==> config.mk <==
export PLATFORM = ihp-sg13g2
export DESIGN_NAME = msg_len_ctrl
export DESIGN_NICKNAME = d
export VERILOG_FILES = /design/src/rtl/msg_pkg.sv /design/src/rtl/keep_popcount.sv /design/src/rtl/msg_len_ctrl.sv
export SDC_FILE = /design/constraint.sdc
export NUM_CORES = 1
export LEC_CHECK = 0
export BUFFER_PORTS_ARGS = -buffer_cell sg13g2_buf_2
export CAP_MARGIN = 40
export CORE_MARGIN = 25
export CORE_UTILIZATION = 50
export CTS_CLUSTER_DIAMETER = 150
export CTS_CLUSTER_SIZE = 7
export DETAILED_ROUTE_END_ITERATION = 8
export GPL_TIMING_DRIVEN = 0
export PLACE_DENSITY = 0.74
export SYNTH_ARGS = -nofsm -noshare
export SYNTH_HDL_FRONTEND = slang
export SYNTH_SLANG_ARGS = --single-unit
==> constraint.sdc <==
create_clock -name clk -period 2.4 [get_ports clk]
set_input_delay 0.48 -clock clk [delete_from_list [all_inputs] [get_ports clk]]
set_output_delay 0.48 -clock clk [all_outputs]
set_load 0.01 [all_outputs]
==> src/rtl/msg_pkg.sv <==
// Shared types and arithmetic helpers for the message length controller.
package msg_pkg;

  typedef enum logic {
    IDLE  = 1'b0,
    ACCUM = 1'b1
  } msg_state_t;

  localparam int unsigned MAX_KEEP_W = 64;
  localparam int unsigned POP_W      = 7;
  localparam int unsigned ARITH_W    = 32;

  function automatic logic [POP_W-1:0] popcount(input logic [MAX_KEEP_W-1:0] keep);
    logic [POP_W-1:0] cnt;
    cnt = '0;
    for (int i = 0; i < int'(MAX_KEEP_W); i++) begin
      cnt = cnt + POP_W'(keep[i]);
    end
    return cnt;
  endfunction

  // Clamp a + b to max; operands are zero-extended counts.
  function automatic logic [ARITH_W-1:0] sat_add(input logic [ARITH_W-1:0] a,
                                                 input logic [ARITH_W-1:0] b,
                                                 input logic [ARITH_W-1:0] max);
    logic [ARITH_W:0] sum;
    sum = {1'b0, a} + {1'b0, b};
    return (sum > {1'b0, max}) ? max : sum[ARITH_W-1:0];
  endfunction

  function automatic logic sat_hit(input logic [ARITH_W-1:0] a,
                                   input logic [ARITH_W-1:0] b,
                                   input logic [ARITH_W-1:0] max);
    return ({1'b0, a} + {1'b0, b}) > {1'b0, max};
  endfunction

endpackage

==> src/rtl/keep_popcount.sv <==
// Combinational count of enabled bytes in one beat's tkeep.
module keep_popcount
  import msg_pkg::*;
#(
  parameter int unsigned TKEEP_WIDTH = 8,
  localparam int unsigned CNT_W      = $clog2(TKEEP_WIDTH + 1)
) (
  input  logic [TKEEP_WIDTH-1:0] keep,
  output logic [CNT_W-1:0]       count_c
);

  assign count_c = CNT_W'(popcount(MAX_KEEP_W'(keep)));

endmodule

==> src/rtl/msg_len_ctrl.sv <==
// Frames an AXI-Stream on tlast, accumulates byte/beat counts per message and
// presents each finished length as a valid/ready record with upstream back-pressure.
module msg_len_ctrl
  import msg_pkg::*;
#(
  parameter int unsigned NUM_COUNT_BITS = 16,
  parameter int unsigned TKEEP_WIDTH    = 8
) (
  input  logic                      clk,
  input  logic                      rst,
  input  logic                      clr,
  input  logic                      s_tvalid,
  input  logic                      s_tlast,
  input  logic [TKEEP_WIDTH-1:0]    s_tkeep,
  input  logic                      dn_tready,
  output logic                      s_tready,
  output logic                      count_en,
  output logic                      msg_valid,
  output logic                      msg_active,
  output logic                      len_valid,
  input  logic                      len_ready,
  output logic [NUM_COUNT_BITS-1:0] len_data,
  output logic [NUM_COUNT_BITS-1:0] len_beats,
  output logic                      len_ovf
);

  localparam int unsigned CNT_W = $clog2(TKEEP_WIDTH + 1);
  localparam logic [ARITH_W-1:0] MAX_COUNT =
    ARITH_W'((64'(1) << NUM_COUNT_BITS) - 64'(1));

  msg_state_t state_q, state_d;

  logic [NUM_COUNT_BITS-1:0] bytes_q, bytes_d;
  logic [NUM_COUNT_BITS-1:0] beats_q, beats_d;
  logic                      ovf_q, ovf_d;
  logic                      len_valid_q, len_valid_d;
  logic [NUM_COUNT_BITS-1:0] len_data_q, len_data_d;
  logic [NUM_COUNT_BITS-1:0] len_beats_q, len_beats_d;
  logic                      len_ovf_q, len_ovf_d;

  logic                      stall;
  logic                      acc;
  logic [CNT_W-1:0]          keep_cnt;
  logic [NUM_COUNT_BITS-1:0] bytes_nxt;
  logic [NUM_COUNT_BITS-1:0] beats_nxt;
  logic                      ovf_nxt;

  keep_popcount #(
    .TKEEP_WIDTH (TKEEP_WIDTH)
  ) u_keep_popcount (
    .keep    (s_tkeep),
    .count_c (keep_cnt)
  );

  assign stall = len_valid_q & ~len_ready;
  assign acc   = s_tvalid & s_tready;

  // State register
  always_ff @(posedge clk or negedge rst) begin
    if (!rst) begin
      state_q <= IDLE;
    end else begin
      state_q <= state_d;
    end
  end

  // Next-state logic; a single-beat message never leaves IDLE
  always_comb begin
    state_d = state_q;
    if (clr) begin
      state_d = IDLE;
    end else if (acc) begin
      state_d = s_tlast ? IDLE : ACCUM;
    end
  end

  // Handshake strobes and status outputs
  always_comb begin
    s_tready   = dn_tready & ~stall;
    count_en   = s_tvalid & s_tready;
    msg_valid  = s_tvalid & s_tready & s_tlast;
    msg_active = (state_q == ACCUM);
  end

  always_comb begin
    bytes_nxt = NUM_COUNT_BITS'(sat_add(ARITH_W'(bytes_q), ARITH_W'(keep_cnt), MAX_COUNT));
    beats_nxt = NUM_COUNT_BITS'(sat_add(ARITH_W'(beats_q), ARITH_W'(1), MAX_COUNT));
    ovf_nxt   = ovf_q
              | sat_hit(ARITH_W'(bytes_q), ARITH_W'(keep_cnt), MAX_COUNT)
              | sat_hit(ARITH_W'(beats_q), ARITH_W'(1), MAX_COUNT);
  end

  // Accumulators and length record; clr overrides any accepted beat
  always_comb begin
    bytes_d     = bytes_q;
    beats_d     = beats_q;
    ovf_d       = ovf_q;
    len_valid_d = len_valid_q;
    len_data_d  = len_data_q;
    len_beats_d = len_beats_q;
    len_ovf_d   = len_ovf_q;
    if (clr) begin
      bytes_d     = '0;
      beats_d     = '0;
      ovf_d       = 1'b0;
      len_valid_d = 1'b0;
      len_data_d  = '0;
      len_beats_d = '0;
      len_ovf_d   = 1'b0;
    end else begin
      if (len_valid_q && len_ready) begin
        len_valid_d = 1'b0;
      end
      if (acc) begin
        if (s_tlast) begin
          len_valid_d = 1'b1;
          len_data_d  = bytes_nxt;
          len_beats_d = beats_nxt;
          len_ovf_d   = ovf_nxt;
          bytes_d     = '0;
          beats_d     = '0;
          ovf_d       = 1'b0;
        end else begin
          bytes_d = bytes_nxt;
          beats_d = beats_nxt;
          ovf_d   = ovf_nxt;
        end
      end
    end
  end

  always_ff @(posedge clk or negedge rst) begin
    if (!rst) begin
      bytes_q     <= '0;
      beats_q     <= '0;
      ovf_q       <= 1'b0;
      len_valid_q <= 1'b0;
      len_data_q  <= '0;
      len_beats_q <= '0;
      len_ovf_q   <= 1'b0;
    end else begin
      bytes_q     <= bytes_d;
      beats_q     <= beats_d;
      ovf_q       <= ovf_d;
      len_valid_q <= len_valid_d;
      len_data_q  <= len_data_d;
      len_beats_q <= len_beats_d;
      len_ovf_q   <= len_ovf_d;
    end
  end

  assign len_valid = len_valid_q;
  assign len_data  = len_data_q;
  assign len_beats = len_beats_q;
  assign len_ovf   = len_ovf_q;

endmodule

# Word-level counts from Yosys, hierarchy flattened
# Index checks and enable logic that the tools add are counted.
dict set report word_totals {
  latch_bits 0
  elab_cells 58
  mem_bits_rw 0
  ff_bits 68
  out_inout_bits 38
  mem_bits_ro 0
  memories 0
}
dict set report op_classes {
  shift 0
  n_bitwise 8
  n_reduce_logical 4
  mul 0
  div_mod_pow 0
  eq_ne 0
  addsub 9
  mux 27
  order_cmp 2
}
# op count
set op_table {}
lappend op_table {{16-bit 2-to-1 mux} 14}
lappend op_table {{17-bit by 16-bit greater-than comparator with 1-bit output (second input constant)} 2}
lappend op_table {{4-bit by 1-bit adder with 4-bit output} 6}
lappend op_table {{16-bit by 1-bit adder with 17-bit output (second input constant)} 1}
lappend op_table {{16-bit by 4-bit adder with 17-bit output} 1}
lappend op_table {{1-bit 2-to-1 mux} 13}
lappend op_table {{1-bit AND} 4}
lappend op_table {{2-bit nonzero test} 2}
lappend op_table {{1-bit by 1-bit adder with 2-bit output} 1}
lappend op_table {{1-bit inverter} 2}
lappend op_table {{1-bit bitwise OR} 2}
lappend op_table {{2-bit AND reduction} 1}
lappend op_table {{1-bit logical AND} 1}

# Longest topological paths before layout
# Gate-level depths: netlist of run 1.
dict set report logic_depth {
  depth_word 14
  depth_mapped 16
  ltp_nobuf 10
}

# By module
# Synthesis of run 1 repeated with hierarchy kept, for this count alone.
dict set report unflattened {
  cells_unflattened 502
  hier_area_um2 7398.5
}
# module area_per_inst_um2 instances seq_area_each_um2 cells_per_inst
set by_module_without_submodules {}
lappend by_module_without_submodules {msg_len_ctrl 6966.7 1 3331.2 461}
lappend by_module_without_submodules {keep_popcount 431.8 1 0.0 41}

# Least setup slack after synthesis of run 1
# OpenSTA, ideal clock, no wires.
dict set report synth_path {
  path_type {input-to-reg}
  from {input port s_tkeep[4]}
  to {register len_data_q[6] (netlist: len_data[6])}
  arrival_ns 2.158
  required_ns 2.274
  path_buffers 3
  stages 13
  setup_ns 0.126
  setup_slack_ns 0.116
  cell_sequence {buf_8 -> xnor2_1 -> a221oi_1 -> or4_1 -> a21o_1 -> nor4_2 -> nand2b_2 -> a221oi_1 -> buf_4 -> buf_8 -> nor4_1 -> xnor2_1 -> a21oi_1}
}
dict set report synth_between {
  elab_chain_len 10
}
# item line
set synth_lines {}
lappend synth_lines {{start: declaration} msg_len_ctrl.sv:14} ;# input logic [TKEEP_WIDTH-1:0] s_tkeep,
lappend synth_lines {{4-bit by 1-bit adder with 4-bit output (*) (4 in series)} msg_pkg.sv:17} ;# cnt = cnt + POP_W'(keep[i]);
lappend synth_lines {{16-bit by 4-bit adder with 17-bit output (*)} msg_pkg.sv:27} ;# sum = {1'b0, a} + {1'b0, b};
lappend synth_lines {{17-bit by 16-bit greater-than comparator with 1-bit output} msg_pkg.sv:28} ;# return (sum > {1'b0, max}) ? max : sum[ARITH_W-1:0];
lappend synth_lines {{16-bit 2-to-1 mux (*)} msg_pkg.sv:28}
lappend synth_lines {{16-bit 2-to-1 mux (*)} msg_len_ctrl.sv:115} ;# if (s_tlast) begin
lappend synth_lines {{16-bit 2-to-1 mux (*)} msg_len_ctrl.sv:114} ;# if (acc) begin
lappend synth_lines {{16-bit 2-to-1 mux (*)} msg_len_ctrl.sv:102} ;# if (clr) begin
lappend synth_lines {{end signal: assignment} msg_len_ctrl.sv:146} ;# len_data_q <= len_data_d;
lappend synth_lines {{end: declaration} msg_len_ctrl.sv:37} ;# logic [NUM_COUNT_BITS-1:0] len_data_q, len_data_d;
# Mark *: on every way between the ends. The rest lies on a longest branch, timed or not. The select of a mux whose other input is x is not followed.
# A chain may end at the register's enable or synchronous reset.

# Worst setup path after layout of run 1
dict set report layout_path {
  from {input port s_tkeep[2]}
  to {register len_data_q[13] (netlist: len_data[13])}
}
dict set report layout_between {
  elab_chain_len 12
}
# item line
set layout_lines {}
lappend layout_lines {{4-bit by 1-bit adder with 4-bit output (*) (6 in series)} msg_pkg.sv:17}
lappend layout_lines {{16-bit by 4-bit adder with 17-bit output (*)} msg_pkg.sv:27}
lappend layout_lines {{17-bit by 16-bit greater-than comparator with 1-bit output} msg_pkg.sv:28}
lappend layout_lines {{16-bit 2-to-1 mux (*)} msg_pkg.sv:28}
lappend layout_lines {{16-bit 2-to-1 mux (*)} msg_len_ctrl.sv:115}
lappend layout_lines {{16-bit 2-to-1 mux (*)} msg_len_ctrl.sv:114}
lappend layout_lines {{16-bit 2-to-1 mux (*)} msg_len_ctrl.sv:102}
# Marked as above.

==> results of run 1 <==
[per-stage QoR]
| step | setup TNS (ps) | setup slack [ps] | util [%] |
|---|---|---|---|
| after floorplan | 0 | 115.9 | - |
| after detailed placement | -10810 | -400.1 | 56.63 |
| after global routing | 0 | 4.855 | 60.25 |
| final | 0 | 101.1 | 60.25 |
| after global placement | -1726 | -223.2 | 54.66 |
| after CTS | 0 | 13.14 | 59.89 |
[tightest hold or removal path: stages, from the launching register on]
cell and delay [ps]:
sg13g2_dfrbpq_1 180, sg13g2_nand2_1 40, sg13g2_o21ai_1 40
[cells in the final DEF (no fill, tap or decap), types with 19 or more instances in the layout]
cell type / netlist / routed
sg13g2_nor2_1: 45 / 44
sg13g2_xnor2_1: 25 / 25
sg13g2_nand2_1: 30 / 28
sg13g2_buf_1: 32 / 69
sg13g2_dfrbpq_1: 68 / 68
sg13g2_inv_1: 42 / 52
sg13g2_nand3_1: 27 / 27
sg13g2_buf_2: 6 / 58
sg13g2_nor3_1: 21 / 19
sg13g2_a21oi_1: 42 / 42
sg13g2_buf_8: 5 / 21
sg13g2_o21ai_1: 71 / 71
[routing by layer]
metal   vias up  global-route usage, %  wire length, um
Metal3      162                  12.02             7642
Metal5        -                      0                0
Metal4        0                 0.4776             1067
Metal2     1915                  19.84             8761
Metal1     2122                      -                -
[path summary, 6_finish.rpt]
| path | start | to | slack (ps) |
|---|---|---|---|
| min in group asynchronous | rst | len_valid | 540 |
| min reg2reg | ovf_q | ovf_q | 290 |
| max reg2reg | beats_q[0] | beats_q[8] | 200 |
| max | s_tkeep[2] | len_data[13] | 100 |
| max in group asynchronous | rst | len_data[4] | 1270 |
| min | ovf_q | ovf_q | 290 |
[area by class of cell]
cell class                      count  area [sq um]
Clock inverter                     12         65.32
Multi-Input combinational cell    375          3828
Inverter                           42         232.2
Buffer                             48         486.3
Sequential cell                    68          3331
Fill cell                         816          6000
Clock buffer                       17         391.9
Timing Repair Buffer               91         760.2
[where the power goes]
part	internal (mW)	total [mW]	switching, mW
Clock	0.517	0.859	0.342
Sequential	1.57	1.58	0.00896
Combinational	0.114	0.290	0.177
[what timing repair did]
action,4_1_cts,5_1_grt
resized for setup,5,11
pin swaps,2,3
setup endpoints to repair,19,33
setup buffers,3,2
[registers in the layout (all words and copies together) (netlist names)]
name and flops:
len_data 16, msg_active 1, ovf_q 1, len_ovf 1
len_beats 16, beats_q 16, len_valid 1, bytes_q 16
[kinds of logic after synthesis]
group | count (synthesis) | share of synthesized area [%]
AO/OA/AOI/OAI | 153 | 19.29
XOR/XNOR | 30 | 5.552
buffers and inverters | 91 | 9.184
flip-flops | 68 | 42.47
multiplexers | 5 | 1.157
AND/OR/NAND/NOR | 187 | 22.35
==> metrics.txt, run 1 <==
run status=finished, violations left; violated checks=fanout limit; buffers from clock root to sink, at most=2; Layout area overhead=15.96%; PwrDens=299.8 mW/mm^2; drt total wl=17.47 mm; Cells after Synth=534; worst max-slew margin expressed relative to the limit=87.82%; CP Data Arrival Time=2510 ps; Leak Pwr=420.3 nW; measured slew at the worst slew-check pin=305.4 ps; total number of placement rows=32; final max-slew violation count=0; maximum cell stage delay along the critical path=220 ps; final worst path period share=95.79%; launching element type of the critical path=input port; number of DRC markers in iteration 0=397; via count of the first global-routing pass=4269; number of storage elements in the synthesis netlist=68; cts hold-fix bufs=0; Final ANT Viol Nets=0; Max-cap violations=0; number of buffers inserted by port buffering=45; most instantiated flip-flop cell in the synthesis netlist=sg13g2_dfrbpq_1; Hold Crit Depth=2; largest clock skew in the final design=4.730 ps; number of antenna violations at the first check in global routing=0; vertical die dimension=175.3 um; final hold violation count=0; setup repair after global routing missed its margin=no; CP delay by family, top=buffers and inverters; clock edge transition at the registers on the reported setup and hold paths=30 ps; peak clock frequency supported by timing=435.0 MHz; # placed instances=620; non-filler cells, final=653; nature of the critical path endpoint=flip-flop; Ant. Diodes=0; share of layout cells above drive strength 1=16.23%; detailed-route vias per instance=6.430; well-tap cell count=0; detailed-route DRC error count=0; number of placed I/O pins=53; series of cell instances along the critical path=buf_2, buf_1, buf_1, nor2_1, nor3_1, or4_1, a21o_1, o21ai_1, a22oi_1, buf_2, a221oi_1, buf_4, buf_8, buf_2, nor4_2, buf_2, a21oi_1, nor2b_1; Crit path top cell by count=sg13g2_buf_2; Vias=4199; DP Wirelength=13.33 mm; global-route wire length before repair=28.03 mm; GR Overflow Total=0; core region area=0.01510 sq mm; Die W=175.3 um; number of H-tree levels=4; Required @ worst endpoint=2610 ps; depth of the worst register-to-register path=18; area enclosed by the die boundary=0.03071 sq mm; synthesized netlist net count=549; starting utilization of the core area=51.96%; VDD IR-drop max=0.01014 V; clock latency on the worst-skew pair=340 ps; Post-Route Hold Slack=291.7 ps; Setup violations, final=0; final RePlAce weighted congestion=0.5100; final net count=658; top-count cell post-synth=sg13g2_o21ai_1; top cells by area in the synthesized netlist=sg13g2_dfrbpq_1 42%, sg13g2_o21ai_1 8.2%, sg13g2_a21oi_1 4.9%; Post-Synthesis Mean Instance Area=14.69 sq um; cell type with the largest total area after synthesis=sg13g2_dfrbpq_1; synthesized area=0.007844 sq mm; CTS Root Buffer Type=sg13g2_buf_4; Total Power=2.726 mW; WL/cell=26.75 um; stages on the worst setup path=18; Crit Path Max Fanout=8; share of the yosys chip area belonging to registers=42.47%; type of the worst setup path=in2reg; Cell Area, Placed=0.008549 sq mm; TritonCTS Buffers=17; Worst path slowest cell=sg13g2_or4_1; cell types with the highest counts after synthesis=71 x sg13g2_o21ai_1, 68 x sg13g2_dfrbpq_1, 45 x sg13g2_nor2_1; minimum clock period after layout=2299 ps; count of TritonRoute iterations in the first routing pass=4; number of warnings reported in the yosys synthesis log=1; final instance area=0.009096 sq mm; pins over their fanout limit=1; clk sinks=68; path type of the worst min-delay path=reg2reg; CTS tree=built; post-synthesis cell type count=34; Synth top area share=42.47%; largest net degree at the start of global routing=17; Critical path buffers and inverters=8; total global routing track utilization=7.854%
(Power assumes the default switching activity.)
==> run 2: changes to the inputs <==
Settings changed: CORE_MARGIN 25 to not set.
==> metrics.txt, run 2 (same netlist as run 1, synthesis figures left out) <==
final hold violation count=0 (unchanged); Required @ worst endpoint=2600 ps (about the same); final instance area=0.009123 sq mm (+0.30%); worst reg2reg path startpoint=beats_q[5]; share of layout cells above drive strength 1=16.62% (+0.38 points); TritonCTS Buffers=17 (unchanged); final worst path period share=94.69% (-1.1 points); largest net degree at the start of global routing=17 (unchanged); area enclosed by the die boundary=0.02568 sq mm (-16%); via count of the first global-routing pass=4305 (+0.84%); vertical die dimension=160.3 um (-8.6%); Cell Area, Placed=0.008542 sq mm (about the same); Worst R2R End=beats_q[5]; DP Wirelength=12.85 mm (-3.6%); commonest non-fill, non-tap cell in the layout=sg13g2_o21ai_1; number of buffers inserted by port buffering=45 (unchanged); # placed instances=619 (-0.16%); number of antenna violations at the first check in global routing=0 (unchanged); CP Data Arrival Time=2480 ps (-30 ps); Vias=4320 (+2.9%); Die W=160.3 um (-8.6%); GR Overflow Total=0 (unchanged); number of H-tree levels=4 (unchanged); reg-to-reg slack, setup=190 ps (about the same); nature of the critical path endpoint=flip-flop; Hold Crit Endpoint=ovf_q; highest-count cells in the layout ignoring fill and taps=71 x sg13g2_o21ai_1, 69 x sg13g2_buf_1, 68 x sg13g2_dfrbpq_1; number of DRC markers in iteration 0=254 (-36%); launching element type of the critical path=input port; total global routing track utilization=9.144% (+1.3 points); Setup violations, final=0 (unchanged); path type of the worst min-delay path=reg2reg; beginning of the worst hold path=ovf_q; PwrDens=298.7 mW/mm^2 (-0.34%); cts hold-fix bufs=0 (unchanged); VDD IR-drop max=0.005906 V (-42%); Crit Path Max Fanout=8 (unchanged); Max-cap violations=0 (unchanged); starting utilization of the core area=51.96% (unchanged); worst max-slew margin expressed relative to the limit=87.59% (-0.23 points); non-filler cells, final=656 (+0.46%); setup repair after global routing missed its margin=no; final net count=661 (+0.46%); well-tap cell count=0 (unchanged); depth of the worst register-to-register path=17 (-1); minimum clock period after layout=2272 ps (-26.42 ps); final RePlAce weighted congestion=0.4811 (-5.7%); run status=finished, violations left; number of fill cells=795 (-2.6%); global-route wire length before repair=27.34 mm (-2.5%); clock latency on the worst-skew pair=330 ps (about the same); WL/cell=25.77 um (-3.7%); peak clock frequency supported by timing=440.1 MHz (+1.2%); drt total wl=16.91 mm (-3.2%); Hold Crit Depth=2 (unchanged); clock edge transition at the registers on the reported setup and hold paths=40 ps (about the same); detailed-route vias per instance=6.585 (+2.4%); Post-Route Hold Slack=295.0 ps (+3.312 ps); core region area=0.01510 sq mm (unchanged); count of TritonRoute iterations in the first routing pass=4 (unchanged); Ant. Diodes=0 (unchanged); number of placed I/O pins=53 (unchanged); pins over their fanout limit=1 (unchanged); detailed-route DRC error count=0 (unchanged); type of the worst setup path=in2reg; CTS tree=built; measured slew at the worst slew-check pin=311.1 ps (+5.686 ps); violated checks=fanout limit; total number of placement rows=32 (unchanged); largest clock skew in the final design=4.835 ps (+0.1052 ps); Total Power=2.725 mW (about the same); buffers from clock root to sink, at most=2 (unchanged); Layout area overhead=16.31%; Final ANT Viol Nets=0 (unchanged); clk sinks=68 (unchanged); CTS Root Buffer Type=sg13g2_buf_4; Leak Pwr=424.8 nW (+1.1%); final max-slew violation count=0 (unchanged)
-- run 2: worst max path at each step --
stage	end	cells after the start	startpoint	slack, ps
global placement	msg_valid	11	len_ready	-200
CTS	bytes_q[15]	17	s_tkeep[2]	10
finish	len_data[13]	18	s_tkeep[2]	130
global route	bytes_q[15]	18	s_tkeep[1]	0.7
floorplan	len_data[6]	13	s_tkeep[4]	120
detailed placement	bytes_q[14]	16	s_tkeep[2]	-360
-- run 2: power breakdown --
| part | internal (mW) | switching, mW | total (mW) |
|---|---|---|---|
| clock | 0.517 | 0.335 | 0.852 |
| combinational | 0.118 | 0.178 | 0.296 |
| sequential | 1.57 | 0.00959 | 1.58 |
| total | 2.20 | 0.522 | 2.73 |
-- run 2: routing by layer --
metal | up-vias | track usage (%) | wire length (um)
Metal5 | - | 0 | 15
Metal4 | 2 | 0.3880 | 1227
Metal2 | 2010 | 22.84 | 8207
Metal1 | 2134 | - | -
Metal3 | 174 | 14.38 | 7454
-- run 2: metrics by stage --
stage / setup TNS (ps) / util [%] / worst slack (ps)
finish: 0 / 60.43 / 127.5
global route: 0 / 60.43 / 0.6997
CTS: 0 / 60.02 / 13.04
detailed placement: -9858 / 56.59 / -360.3
global placement: -1739 / 54.66 / -198.6
floorplan: 0 / - / 115.9
-- run 2: critical path: stages --
cell,delay [ps]
sg13g2_buf_2,60
sg13g2_buf_1,90
sg13g2_buf_2,120
sg13g2_nor2_1,100
sg13g2_nor3_1,50
sg13g2_or4_1,220
sg13g2_a21o_1,160
sg13g2_o21ai_1,100
sg13g2_a22oi_1,70
sg13g2_buf_2,120
sg13g2_a221oi_1,160
sg13g2_buf_4,170
sg13g2_buf_8,80
sg13g2_buf_2,140
sg13g2_nor4_2,70
sg13g2_buf_2,100
sg13g2_a21oi_1,80
sg13g2_nor2b_1,100
-- run 2: timing repair --
item / 4_1_cts / 5_1_grt
setup buffers: 3 / 6
resized for setup: 8 / 10
endpoints found under the setup margin: 13 / 34
pin swaps: 2 / 2
-- run 2: layout make-up --
| cell class | instances | area (sq um) | area share, % |
|---|---|---|---|
| multi-input cells | 375 | 3830 | 41.98 |
| inverters | 42 | 230.4 | 2.526 |
| flip-flops and latches | 68 | 3331 | 36.52 |
| plain buffers | 48 | 486.3 | 5.330 |
| clock buffers | 17 | 391.9 | 4.296 |
| clock inverters | 12 | 65.32 | 0.7160 |
| repair buffers | 94 | 787.5 | 8.632 |
==> run 3: changes to the inputs <==
Settings changed: ABC_AREA set to 1, PLACE_DENSITY 0.74 to 0.75.
==> metrics.txt, run 3 <==
CTS Root Buffer Type=sg13g2_buf_4; number of fill cells=599 (-25%); core region area=0.01231 sq mm (-18%); violated checks=fanout limit, setup timing; share of layout cells above drive strength 1=21.71% (+5.1 points); Place WS=-1043 ps (-682.9 ps); launching element type of the critical path=input port; Required @ worst endpoint=2590 ps (about the same); final max-slew violation count=0 (unchanged); global-route layer with the greatest usage=Metal2; VDD IR-drop max=0.009426 V (+60%); Cells after Synth=457 (-14%); number of DRC markers in iteration 0=231 (-9.1%); global-route wire length before repair=22.75 mm (-17%); total number of placement rows=29 (-9.4%); worst max-slew margin expressed relative to the limit=88.41% (+0.82 points); # placed instances=534 (-14%); highest-count cells in the layout ignoring fill and taps=99 x sg13g2_inv_1, 98 x sg13g2_buf_1, 80 x sg13g2_o21ai_1; run status=finished, violations left; CP Data Arrival Time=2960 ps (+480 ps); starting utilization of the core area=51.86% (-0.10 points); cell types with the highest counts after synthesis=97 x sg13g2_nand2_1, 93 x sg13g2_inv_1, 80 x sg13g2_o21ai_1; Post-Synthesis Mean Instance Area=13.97 sq um (-4.9%); global-route track usage on Metal4=0.9055% (+0.52 points); GRT Metal2 Usage=24.41% (+1.6 points); Layout area overhead=30.32%; pins over their fanout limit=1 (unchanged); vertical die dimension=148.0 um (-7.6%); cell type with the largest total area after synthesis=sg13g2_dfrbpq_1; setup repair after global routing missed its margin=yes; final hold violation count=0 (unchanged); count of TritonRoute iterations in the first routing pass=4 (unchanged); post-synthesis cell type count=21 (-38%); number of H-tree levels=4 (unchanged); synthesized area=0.006385 sq mm (-19%); number of placed I/O pins=53 (unchanged); Critical path buffers and inverters=7 (-1); most instantiated flip-flop cell in the synthesis netlist=sg13g2_dfrbpq_1; synthesized netlist net count=472 (-14%); commonest non-fill, non-tap cell in the layout=sg13g2_inv_1; Worst path slowest cell=sg13g2_o21ai_1; top cells by area in the synthesized netlist=sg13g2_dfrbpq_1 52%, sg13g2_o21ai_1 11%, sg13g2_nand2_1 11%; number of buffers inserted by port buffering=52 (+16%); Max-cap violations=0 (unchanged); non-filler cells, final=631 (-3.8%); PwrDens=312.3 mW/mm^2 (+4.5%); GR Overflow Total=0 (unchanged); number of warnings reported in the yosys synthesis log=1 (unchanged); area enclosed by the die boundary=0.02191 sq mm (-15%); share of the core filled with cells=67.58% (+7.1 points); Die W=148.0 um (-7.6%); CTS tree=built; largest clock skew in the final design=7.922 ps (+3.087 ps); top-count cell post-synth=sg13g2_nand2_1; clock latency on the worst-skew pair=330 ps (about the same); largest net degree at the start of global routing=17 (unchanged); Crit path top cell by count=sg13g2_nand2_2; type of the worst setup path=in2reg; drt total wl=14.47 mm (-14%); Final ANT Viol Nets=0 (unchanged); DP Wirelength=9.363 mm (-27%); Crit Path Max Fanout=4 (-4); share of the yosys chip area belonging to registers=52.17% (+9.7 points); fraction of Metal3 tracks used by global routing=13.10% (-1.3 points); measured slew at the worst slew-check pin=290.6 ps (-20.51 ps); Ant. Diodes=0 (unchanged); final worst path period share=115.4% (+21 points); Synth top area share=52.17% (+9.7 points); TritonCTS Buffers=17 (unchanged); Vias=3637 (-16%); CP delay by family, top=simple AND/OR/NAND/NOR gates; clk sinks=68 (unchanged); WL/cell=22.94 um (-11%); nature of the critical path endpoint=flip-flop; peak clock frequency supported by timing=361.1 MHz (-18%); well-tap cell count=0 (unchanged); final RePlAce weighted congestion=0.4800 (-0.23%); total global routing track utilization=9.238% (+0.094 points); detailed-route DRC error count=0 (unchanged); via count of the first global-routing pass=3546 (-18%); final net count=636 (-3.8%); maximum cell stage delay along the critical path=200 ps (-20 ps); clock edge transition at the registers on the reported setup and hold paths=30 ps (about the same); Setup WS post-layout=-369.7 ps (-497.2 ps); minimum clock period after layout=2770 ps (+497.2 ps); Leak Pwr=303.6 nW (-29%); Setup violations, final=34 (+34); detailed-route vias per instance=5.764 (-12%); number of storage elements in the synthesis netlist=68 (unchanged); number of antenna violations at the first check in global routing=0 (unchanged); path type of the worst min-delay path=reg2reg; buffers from clock root to sink, at most=2 (unchanged)
-- run 3: area by class of cell --
cell class | instances | area, sq um | area share, %
clock buffer | 17 | 391.9 | 4.710
inverter | 93 | 531.6 | 6.389
clock inverter | 12 | 65.32 | 0.7850
timing repair buffer | 145 | 1297 | 15.59
multi-input combinational | 282 | 2584 | 31.05
buffer | 14 | 117.9 | 1.417
sequential | 68 | 3333 | 40.06
-- run 3: kinds of logic (layout without fill, tap and decap cells) --
group                  after synthesis  after routing  synth area share, %
flip-flops                          68             68                52.17
XOR/XNOR                            10             10                2.273
multiplexers                         1              1               0.2842
AND/OR/NAND/NOR                    176            176                21.68
buffers and inverters              107            281                9.633
AO/OA/AOI/OAI                       95             95                13.95
-- run 3: final timing paths --
check	from	endpoint	slack, ps	cells past startpoint
worst max-delay path	s_tkeep[0]	bytes_q[2]	-370	26
worst min-delay path	len_beats[5]	len_beats[5]	300	2
worst max register to register	beats_q[2]	beats_q[7]	180	24
worst min register to register	len_beats[5]	len_beats[5]	300	2
max in group asynchronous	rst	len_data[3]	1240	4
min in group asynchronous	rst	len_beats[4]	500	2
-- run 3: repair_timing --
item                                   4_1_cts  5_1_grt
endpoints found under the hold margin        0        0
hold buffers                                 0        0
setup endpoints to repair                   65       62
pin swaps                                   32       30
setup buffers                               62       18
resized for setup                           37       26
-- run 3: worst register-to-register path, stage delays in order, from the launching register on --
cell and delay, ps:
sg13g2_dfrbpq_1 190, sg13g2_inv_1 80, sg13g2_nor3_2 140, sg13g2_nand2_2 80
sg13g2_nor2_2 80, sg13g2_inv_1 50, sg13g2_nor2_2 70, sg13g2_inv_1 70
sg13g2_nor3_2 110, sg13g2_nand2_2 90, sg13g2_nor2_2 90, sg13g2_inv_1 50
sg13g2_nor2_2 70, sg13g2_inv_1 50, sg13g2_nor2_2 80, sg13g2_inv_1 50
sg13g2_nor2_2 90, sg13g2_inv_1 70, sg13g2_nor2_2 70, sg13g2_nand2_2 70
sg13g2_buf_1 110, sg13g2_buf_4 110, sg13g2_o21ai_1 80, sg13g2_nand2_1 90
sg13g2_o21ai_1 50
-- run 3: routing by layer --
metal   vias up  wire, um
Metal4        2      1143
Metal2     1653      7604
Metal3      169      5716
Metal5        -         9
Metal1     1813         -
-- run 3: through the flow --
| step | instance area (sq um) | setup TNS [ps] | power, mW | hold WS [ps] |
|---|---|---|---|---|
| final | 8321 | -10900 | 2.599 | 296.0 |
| after floorplan | 6398 | -9930 | 1.649 | 278.4 |
| after global routing | 8321 | -18360 | 2.677 | 312.9 |
| after global placement | 6869 | -28300 | 1.697 | 285.8 |
| after CTS | 8145 | -5076 | 2.587 | 299.9 |
| after detailed placement | 7051 | -39770 | 1.710 | 288.8 |
-- run 3: where the power goes --
| group | internal [mW] | switching (mW) |
|---|---|---|
| Sequential | 1.55 | 0.00404 |
| Combinational | 0.0760 | 0.128 |
| Clock | 0.517 | 0.328 |
